$ cat src/rtl/skewed_operand_bram.sv
// ---------------------------------------------------------------------------
// skewed_operand_bram
//
// Single-port synchronous block memory that feeds one edge lane of the 4x4
// systolic matrix multiplier. At power-up it holds a diagonally skewed
// operand stream: lane L keeps its four operands at addresses L..L+3 and
// zeros everywhere else, so a plain 0..9 address sweep delivers the operands
// to the edge processing element with the one-cycle-per-lane stagger the
// array needs.
//
// Parameters:
//   DATA_WIDTH - width of dina/douta and of each stored word
//   ADDR_WIDTH - word address width, DEPTH = 2**ADDR_WIDTH
//   LANE       - lane index 0..3, selects skew offset and operand block
//   SKEW_EN    - 1 = preload skewed operand image, 0 = preload zeros
//
// Ports:
//   clk   - clock, all memory activity on the rising edge
//   rst   - asynchronous active-high reset, clears the output register only
//   ena   - port enable, gates both read and write
//   wea   - write enable, qualified by ena
//   addra - word address
//   dina  - write data
//   douta - registered read data, write-first, one cycle latency
// ---------------------------------------------------------------------------
module skewed_operand_bram #(
    parameter int DATA_WIDTH = 32,
    parameter int ADDR_WIDTH = 4,
    parameter int LANE       = 0,
    parameter int SKEW_EN    = 1
) (
    input  logic                  clk,
    input  logic                  rst,
    input  logic                  ena,
    input  logic                  wea,
    input  logic [ADDR_WIDTH-1:0] addra,
    input  logic [DATA_WIDTH-1:0] dina,
    output logic [DATA_WIDTH-1:0] douta
);

    localparam int DEPTH     = 2 ** ADDR_WIDTH;
    localparam int LANE_OPS  = 4;
    localparam int IMG_WIDTH = DEPTH * DATA_WIDTH;

    // Builds the power-up image: word[LANE+j] = LANE*4 + j + 1, zero elsewhere.
    // Words that would fall past the top of a shallow memory are dropped.
    function automatic logic [IMG_WIDTH-1:0] init_image();
        logic [IMG_WIDTH-1:0] img_s;
        img_s = {IMG_WIDTH{1'b0}};
        if (SKEW_EN != 0) begin
            for (int j = 0; j < LANE_OPS; j++) begin
                if ((LANE + j) < DEPTH) begin
                    img_s[(LANE + j) * DATA_WIDTH +: DATA_WIDTH] =
                        DATA_WIDTH'(LANE * LANE_OPS + j + 1);
                end else begin
                    img_s = img_s;
                end
            end
        end else begin
            img_s = {IMG_WIDTH{1'b0}};
        end
        return img_s;
    endfunction

    // Storage array; contents come only from the power-up image and writes,
    // reset never touches them.
    logic [DEPTH-1:0][DATA_WIDTH-1:0] mem_r = init_image();

    // Output register powers up at zero so the edge PE sees no stray operand.
    logic [DATA_WIDTH-1:0] dout_r = {DATA_WIDTH{1'b0}};

    logic                  wr_en_s;
    logic [DATA_WIDTH-1:0] rd_data_s;

    // Write qualification and write-first read data selection.
    always_comb begin
        wr_en_s   = 1'b0;
        rd_data_s = mem_r[addra];
        if (ena && wea && !rst) begin
            wr_en_s   = 1'b1;
            rd_data_s = dina;
        end else begin
            wr_en_s   = 1'b0;
            rd_data_s = mem_r[addra];
        end
    end

    // Memory write port; rst sampled high at the edge blocks the write.
    always_ff @(posedge clk) begin
        if (wr_en_s) begin
            mem_r[addra] <= dina;
        end
    end

    // Registered read port; reset clears it immediately, ena=0 holds it.
    always_ff @(posedge clk or posedge rst) begin
        if (rst) begin
            dout_r <= {DATA_WIDTH{1'b0}};
        end else if (ena) begin
            dout_r <= rd_data_s;
        end
    end

    assign douta = dout_r;

    skewed_operand_bram_chk #(
        .DATA_WIDTH(DATA_WIDTH)
    ) u_chk (
        .clk  (clk),
        .rst  (rst),
        .ena  (ena),
        .wea  (wea),
        .dina (dina),
        .douta(douta)
    );

endmodule

// ---------------------------------------------------------------------------
// skewed_operand_bram_chk
//
// Protocol checker for the lane memory output register.
//
// Ports (all inputs): clk, rst, ena, wea, dina, douta - mirror the memory.
// ---------------------------------------------------------------------------
module skewed_operand_bram_chk #(
    parameter int DATA_WIDTH = 32
) (
    input logic                  clk,
    input logic                  rst,
    input logic                  ena,
    input logic                  wea,
    input logic [DATA_WIDTH-1:0] dina,
    input logic [DATA_WIDTH-1:0] douta
);

    // A disabled port must leave the output register untouched.
    a_hold_when_disabled: assert property (
        @(posedge clk) disable iff (rst) !ena |=> $stable(douta)
    );

    // A write shows the written data on the output the same edge.
    a_write_first: assert property (
        @(posedge clk) disable iff (rst) (ena && wea) |=> (douta == $past(dina))
    );

endmodule

$ cat config.mk
export PLATFORM = asap7
export DESIGN_NAME = skewed_operand_bram
export DESIGN_NICKNAME = d
export VERILOG_FILES = /design/src/rtl/skewed_operand_bram.sv
export SDC_FILE = /design/constraint.sdc
export NUM_CORES = 1
export LEC_CHECK = 0
export BUFFER_PORTS_ARGS = -buffer_cell BUFx2_ASAP7_75t_R
export CELL_PAD_IN_SITES_DETAIL_PLACEMENT = 2
export CELL_PAD_IN_SITES_GLOBAL_PLACEMENT = 2
export CORE_UTILIZATION = 45
export CORNER = TC
export CTS_CLUSTER_DIAMETER = 50
export DETAILED_ROUTE_END_ITERATION = 7
export PLACE_DENSITY_LB_ADDON = 0.1
export SYNTH_ARGS = -nofsm -noshare
export SYNTH_HDL_FRONTEND = slang
export SYNTH_SLANG_ARGS = --single-unit
$ cat constraint.sdc
# times in ps, capacitances in fF
create_clock -name clk -period 880 [get_ports clk]
set_input_delay 132 -clock clk [delete_from_list [all_inputs] [get_ports clk]]
set_output_delay 132 -clock clk [all_outputs]
set_load 1 [all_outputs]
==> results of run 1 <==
-- kinds of logic (layout without fill, tap and decap cells) --
group                  count (synthesis)  in the layout  synth area share
flip-flops                           544            544             0.450
AND/OR/NAND/NOR                      862            862             0.213
AO/OA/AOI/OAI                        907            907             0.249
other                                  1             32          0.000122
buffers and inverters                516            424            0.0880
-- worst paths after layout --
kind,slack (ps),cells past startpoint,endpoint,start
setup / recovery,345,7,mem_r[388],addra[0]
hold / removal,39,2,douta[12],rst
setup reg to reg,642,5,douta[10],mem_r[202]
hold reg to reg,65,2,mem_r[338],mem_r[338]
max in group asynchronous,736,3,douta[6],rst
min in group clk,65,2,mem_r[338],mem_r[338]
-- state kept, by name, indices dropped and copies added (netlist names) --
register  cells
douta        32
mem_r       512
-- worst max-delay path: stages --
cell	delay, ps
BUFx8	48
BUFx10	90
NOR2x1	41
AND3x1	85
BUFx10	56
NOR2x1	25
AO21x1	27
-- layout by cell type, fill, tap and decap left out, drive strengths merged --
| cell type | count |
|---|---|
| AOI211 | 8 |
| DFFASRHQN | 32 |
| TIEHI | 32 |
| NAND2 | 254 |
| OA211 | 161 |
| AND3 | 146 |
| OA21 | 73 |
| OA222 | 32 |
| NOR2 | 360 |
| AO21 | 610 |
| INV | 273 |
| BUF | 151 |
| DFFHQN | 512 |
| AND5 | 3 |
| OR5 | 10 |
| OR3 | 2 |
| AO32 | 23 |
| AND2 | 63 |
| OR4 | 24 |
-- power by group through the flow --
| stage | combinational (mW) | sequential, mW | clock [mW] |
|---|---|---|---|
| 2_1_floorplan | 0.323 | 1.03 | 0 |
| 3_3_place_gp | 0.363 | 1.04 | 0 |
| 3_5_place_dp | 0.369 | 1.04 | 0 |
| 4_1_cts | 0.373 | 1.02 | 0.582 |
| 5_1_grt | 0.393 | 1.02 | 0.601 |
| 6_report | 0.372 | 1.02 | 0.577 |
-- routing by layer --
metal,vias to the layer above,track usage,part of all wire
M7,-,0,0
M6,0,0,0
M5,0,0.0125,0.015
M4,139,0.0189,0.065
M3,982,0.263,0.51
M2,14600,0.290,0.41
M1,9246,-,-
-- area by class of cell --
cell class | count | area, sq um
Inverter | 266 | 11.7
Tie cell | 32 | 1.40
Tap cell | 261 | 7.61
Fill cell | 4997 | 421
Timing Repair Buffer | 101 | 8.54
Sequential cell | 544 | 161
Multi-Input combinational cell | 1769 | 166
Clock inverter | 7 | 0.612
Clock buffer | 50 | 12.9
-- stage by stage --
step                      hold WS, ps  instances  area, sq um  total power, mW  setup WS, ps
after floorplan                  63.6       2861          360             1.36           483
after global placement           64.9       2973          357             1.40           271
after detailed placement         65.1       2973          357             1.41           272
after CTS                        34.6       3030          370             1.97           376
after global routing             32.2       3030          370             2.02           335
final                            38.6       3030          370             1.97           345
==> flow_summary.json, run 1 <==
{
  "status": "complete, no violations",
  "antenna_left": 0,
  "holdCritPathClass": "input pin to asynchronous set/reset pin",
  "postCtsSetupBuffers": 0,
  "worst_pin_slew_ps": 297,
  "netlist_top_cells_count": "AO21x1 (600), DFFHQNx1 (512), NOR2x1 (360), INVx1 (263), NAND2x1 (253)",
  "fin_crit_sh": 0.608,
  "maxSlewHeadroom": 0.0710,
  "clk_pin_slew_ps": 18,
  "rsz0062_at_grt": "no",
  "slew_violations": 0,
  "synth-seq-area-share": 0.450,
  "leakage_nw": 306,
  "clkLatencyLatePin_ps": 107,
  "route.detailed.wl_per_inst_um": 3.13,
  "syn_avg_cell_area_sq_um": 0.127,
  "min_period_ps": 535,
  "clock_power_share": 0.293,
  "wirelength_mm": 9.48,
  "clockRootBuffer": "BUFx8",
  "design.core.area_sq_um": 792,
  "drive_gt1_frac": 0.182,
  "power.internal_mw": 1.45,
  "cts_sinks": 544,
  "fp-row-count": 104,
  "vias": 24900,
  "ys.flop_type": "DFFHQNx1",
  "synth.distinct_cells": 28,
  "wl_m2_mm": 3.92,
  "p_per_area_nw_per_um2": 5310,
  "p_sw_frac": 0.264,
  "wl_m3_mm": 4.80,
  "yosysTopAreaCellShare": 0.416,
  "setup_tns_ps": 0,
  "ys_ff_latch": 544,
  "syn_inst": 2830,
  "crit_fanout": 145,
  "cts_tree": "done",
  "grt_usage": 0.121,
  "setup_viol": 0,
  "final_util": 0.468,
  "ys.warnings.count": 1,
  "globalplace.congestion": 0.546,
  "synth_top_area_cell": "DFFHQNx1",
  "die_h_um": 30.2,
  "wl_m4_um": 621,
  "cts_buffer_depth": 3,
  "drt-vias-per-instance": 8.22,
  "ys_async_sr_fraction": 0.0588,
  "numCtsBuffers": 31,
  "cts_max_level": 1,
  "syn_to_final_growth_pct": 3.10,
  "die-area_sq_um": 915,
  "switching_power_mw": 0.520,
  "grt-ovfl-total": 0,
  "grt_pass1_wl_mm": 14.0,
  "yosysMostFrequentCell": "AO21x1",
  "diodes": 0,
  "cp.arrival_ps": 629,
  "start_util": 0.454,
  "syn_area_sq_um": 359,
  "port_buffers": 71,
  "finalHoldViolations": 0,
  "dp_hpwl_mm": 5.72,
  "pwr-share-seq": 0.518,
  "cp-start-kind": "input pin",
  "end_kind": "register",
  "finalClockSkew_ps": 12.1,
  "final_nets": 2785,
  "first_global_vias": 23800,
  "peakVddDrop_v": 0.00216,
  "top_level_ports": 72,
  "synthTopCellsByArea": "DFFHQNx1 (42%), AO21x1 (15%), NOR2x1 (8.8%), NAND2x1 (6.2%), OA211x2 (5.2%)",
  "drt_iter0_drc": 554,
  "dr.pass1.iters": 4,
  "cts_hold_buf": 0,
  "grt_max_degree": 146,
  "power_frac_comb": 0.189,
  "crit_type": "input pin to register",
  "cap_violations": 0,
  "fmax_mhz": 1870,
  "crit_required_ps": 974,
  "drc": 0,
  "cts-resized-gates": 0,
  "die_w_um": 30.2
}
No activity file was read; power rests on OpenSTA's default activity.
==> run 2, diff against run 1 <==
Settings changed: CORE_UTILIZATION 45 to 42.
Clock period 880 ps to 550 ps, I/O delays scaled along.
==> run 2 against run 1 <==
Net effect: critical path depth fell by 1; clock power increased by 61%; first-iteration DRC count increased by 6.5%; register-to-register slack lost 330 ps; cell count rose by 0.99%; combinational power grew 60%; sequential power increased by 60%; non-clock buffer count grew 23; flip-flop and latch count unchanged; total power grew 60%; hold slack lost 30 ps; largest power group unchanged.
==> flow_summary.json, run 2 (synthesized netlist as in run 1, its figures left out) <==
{
  "status": "complete, no violations",
  "die_h_um": 31.2,
  "r2r-end": "douta[9]",
  "regToRegSetupSlack_ps": 312,
  "finalHoldViolations": 0,
  "fmax_mhz": 2570,
  "grt_usage": 0.118,
  "clkLatencyLatePin_ps": 106,
  "wirelength_mm": 9.76,
  "fin_crit_sh": 0.707,
  "rsz0062_at_grt": "no",
  "holdCritPathClass": "input pin to asynchronous set/reset pin",
  "layout_common_cells": "AO21x1 (600), DFFHQNx1 (512), NOR2x1 (360)",
  "cp.arrival_ps": 480,
  "cts_sinks": 544,
  "drt_iter0_drc": 590,
  "wl_m2_mm": 4.02,
  "power_frac_comb": 0.189,
  "top_level_ports": 72,
  "postCtsSetupBuffers": 0,
  "dr.pass1.iters": 4,
  "cts_hold_buf": 1,
  "grt-ovfl-total": 0,
  "clk_pin_slew_ps": 17,
  "cp-start-kind": "input pin",
  "worst_pin_slew_ps": 287,
  "rr_worst_depth": 5,
  "grt_pass1_wl_mm": 14.3,
  "whs_ps": 8.78,
  "final_common_cell": "AO21x1",
  "numCtsBuffers": 31,
  "antenna_left": 0,
  "pwr-share-seq": 0.516,
  "dp_hpwl_mm": 6.02,
  "p_sw_frac": 0.264,
  "leakage_nw": 311,
  "end_kind": "register",
  "die_w_um": 31.2,
  "crit_fanout": 59,
  "maxSlewHeadroom": 0.104,
  "grt_max_degree": 104,
  "crit_required_ps": 641,
  "globalplace.congestion": 0.562,
  "final_nets": 2808,
  "top_register": "mem_r",
  "largest_reg_flops": 512,
  "vias": 25300,
  "peakVddDrop_v": 0.00306,
  "setup_viol": 0,
  "clock_power_share": 0.295,
  "design.core.area_sq_um": 842,
  "first_global_vias": 23900,
  "cap_violations": 0,
  "finalClockSkew_ps": 10.6,
  "drc": 0,
  "switching_power_mw": 0.834,
  "cts_max_level": 1,
  "syn_to_final_growth_pct": 3.91,
  "drt-vias-per-instance": 8.27,
  "fp-row-count": 107,
  "wl_m3_mm": 4.95,
  "cts-resized-gates": 0,
  "wl_m4_um": 593,
  "route.detailed.wl_per_inst_um": 3.19,
  "r2r_start": "mem_r[201]",
  "die-area_sq_um": 976,
  "p_per_area_nw_per_um2": 8460,
  "port_buffers": 71,
  "power.internal_mw": 2.32,
  "crit_type": "input pin to register",
  "clockRootBuffer": "BUFx8",
  "cts_buffer_depth": 3,
  "start_util": 0.426,
  "cts_tree": "done",
  "setup_tns_ps": 0,
  "diodes": 0,
  "drive_gt1_frac": 0.188,
  "slew_violations": 0,
  "min_period_ps": 389
}
[run 2: worst max path at each step]
| stage | startpoint | endpoint | slack, ps | cells past startpoint |
|---|---|---|---|---|
| after floorplan | rst | mem_r[273] | 202 | 7 |
| after global placement | ena | mem_r[504] | 97 | 5 |
| after detailed placement | addra[1] | douta[25] | 94 | 6 |
| after CTS | rst | mem_r[509] | 194 | 8 |
| after global routing | addra[0] | mem_r[504] | 159 | 6 |
| final | addra[0] | mem_r[501] | 161 | 6 |
[run 2: worst max-delay path, stage by stage]
cell and delay [ps]:
BUFx8 30, AND5x2 100, AND2x2 81, BUFx10 54, NOR2x1 24, AO21x1 26
[run 2: power by group through the flow]
stage | registers (mW) | logic [mW] | clock network, mW
finish | 1.63 | 0.596 | 0.930
global route | 1.64 | 0.629 | 0.972
CTS | 1.63 | 0.597 | 0.940
detailed placement | 1.67 | 0.592 | 0
global placement | 1.66 | 0.582 | 0
floorplan | 1.65 | 0.516 | 0
[run 2: final cells by class]
type	count	area [sq um]
clock buffer	50	13.1
clock inverter	7	0.787
fill	5208	469
inverter	266	11.7
multi-input combinational	1769	166
sequential	544	161
tap	268	7.81
tie	32	1.40
timing repair buffer	124	10.9
[run 2: through the flow]
stage          utilization  cells  setup WS (ps)  total power [mW]  area (sq um)
2_1_floorplan            -   2861            202              2.17           360
3_3_place_gp         0.426   3002           96.7              2.25           359
3_5_place_dp         0.426   3002           93.8              2.26           359
4_1_cts              0.443   3060            194              3.17           373
5_1_grt              0.443   3060            159              3.24           373
6_report             0.443   3060            161              3.16           373
[run 2: per-layer routing]
metal | share of wire | GRT usage
M2 | 0.41 | 0.277
M3 | 0.51 | 0.258
M4 | 0.061 | 0.0187
M5 | 0.020 | 0.0152
M6 | 0 | 0
M7 | 0 | 0
==> run 3, diff against run 2 <==
Settings changed: CORE_UTILIZATION 42 to 38.
Clock period 550 ps to 335 ps, I/O delays scaled along.
==> run 3 against run 2 <==
Net effect: flip-flop and latch count unchanged; die area is 9.8% higher; non-clock buffer count up 103; critical path type is now register to output port; critical endpoint is now douta[9]; wire length increased by 3.8%; final area up 3.3%; clock skew shrank 0.32 ps; largest power group unchanged; register-to-register slack got worse by 220 ps; combinational power is 68% higher.
==> flow_summary.json, run 3 (synthesized netlist as in run 1, its figures left out) <==
{
  "first_global_vias": 24100,
  "top_register": "mem_r",
  "fp-row-count": 113,
  "maxSlewHeadroom": 0.565,
  "port_buffers": 71,
  "p_per_area_nw_per_um2": 13700,
  "cts-resized-gates": 0,
  "die-area_sq_um": 1070,
  "final_cells": 3178,
  "largest_reg_flops": 512,
  "status": "complete, no violations",
  "cts_sinks": 544,
  "end_kind": "output port",
  "holdCritPathClass": "input pin to register",
  "finalHoldViolations": 0,
  "grt_max_degree": 57,
  "antenna_left": 0,
  "cts_max_level": 1,
  "nFillCells": 5565,
  "slew_violations": 0,
  "die_w_um": 32.7,
  "finalClockSkew_ps": 10.3,
  "drive_gt1_frac": 0.217,
  "final_util": 0.412,
  "vias": 25900,
  "worst_slack_ps": 70.9,
  "clockRootBuffer": "BUFx8",
  "leakage_nw": 332,
  "final_nets": 2911,
  "diodes": 0,
  "postCtsSetupBuffers": 0,
  "cp.arrival_ps": 214,
  "numCtsBuffers": 31,
  "cts_tree": "done",
  "wirelength_mm": 10.1,
  "grt-ovfl-total": 0,
  "grt_usage": 0.111,
  "rsz0062_at_grt": "no",
  "dp_cells": 3082,
  "crit_fanout": 2,
  "cap_violations": 0,
  "route.detailed.wl_per_inst_um": 3.19,
  "drt-vias-per-instance": 8.13,
  "min_period_ps": 264,
  "worst_pin_slew_ps": 139,
  "layout_common_cells": "AO21x1 (600), DFFHQNx1 (512), NOR2x1 (360)",
  "clkLatencyLatePin_ps": 105,
  "start_util": 0.384,
  "die_h_um": 32.7,
  "drt_iter0_drc": 555,
  "globalplace.congestion": 0.561,
  "fmax_mhz": 3790,
  "fin_crit_sh": 0.788,
  "dr.pass1.iters": 4,
  "crit_required_ps": 285,
  "dp_hpwl_mm": 6.43,
  "setup_viol": 0,
  "peakVddDrop_v": 0.00466,
  "crit_type": "register to output port",
  "top_level_ports": 72,
  "final_common_cell": "AO21x1",
  "clk_pin_slew_ps": 18,
  "dp_slack_ps": 11.7,
  "syn_to_final_growth_pct": 7.38,
  "cts_buffer_depth": 3,
  "drc": 0,
  "design.core.area_sq_um": 936,
  "setup_tns_ps": 0,
  "grt_pass1_wl_mm": 14.8,
  "cp-start-kind": "register"
}
==> run 3: cell count changes in the layout (fill, tap and decap cells not counted), sizes merged <==
cell,previous run,this run
BUF,174,277
CKINVDC,1,0
INV,272,273
==> run 3: through the flow <==
| step | hold slack (ps) | power (mW) | cell area (sq um) |
|---|---|---|---|
| final | 9.04 | 5.27 | 386 |
| after global routing | 1.50 | 5.42 | 386 |
| after CTS | 0.0505 | 5.30 | 386 |
| after detailed placement | 65.0 | 3.73 | 368 |
| after global placement | 64.8 | 3.71 | 368 |
| after floorplan | 58.4 | 3.56 | 360 |
==> run 3: worst max-delay path, cell delays in order (launching register included) <==
cell         delay (ps)
DFFASRHQNx1          56
INVx1                26
BUFx2                28
==> run 3: final cells by class <==
type / count / area, sq um / area share
multi-input cells: 1769 / 166 / 0.430
flip-flops and latches: 544 / 161 / 0.419
repair buffers: 227 / 22.3 / 0.0579
clock buffers: 50 / 13.9 / 0.0361
inverters: 266 / 11.7 / 0.0304
well taps: 283 / 8.25 / 0.0214
tie cells: 32 / 1.40 / 0.00363
clock inverters: 7 / 0.539 / 0.00140
==> run 3: metal layers <==
| metal | vias to the layer above | wire length, um | GRT usage | part of all wire |
|---|---|---|---|---|
| M5 | 0 | 149 | 0.0127 | 0.015 |
| M3 | 983 | 4900 | 0.229 | 0.48 |
| M4 | 133 | 652 | 0.0198 | 0.064 |
| M6 | 0 | 0 | 0 | 0 |
| M2 | 15200 | 4430 | 0.276 | 0.44 |
| M1 | 9498 | - | - | - |
| M7 | - | 0 | 0 | 0 |
==> run 3: repair_timing <==
action                     CTS  global route
setup endpoints to repair    0             0
hold endpoints to repair   458             0
hold buffers                39             0
==> run 3: path summary, 6_finish.rpt <==
check,start,endpoint,slack [ps],depth (start not counted)
min in group asynchronous,rst,douta[8],22,5
max,douta[9],douta[9],71,2
min,dina[6],mem_r[166],9,3
min reg2reg,mem_r[136],mem_r[136],65,2
max reg2reg,mem_r[212],douta[20],96,6
max in group asynchronous,rst,douta[27],274,5
==> run 3: power by group <==
group          switching [mW]  internal (mW)
sequential              0.222           2.45
combinational           0.446          0.555
clock                   0.709          0.889
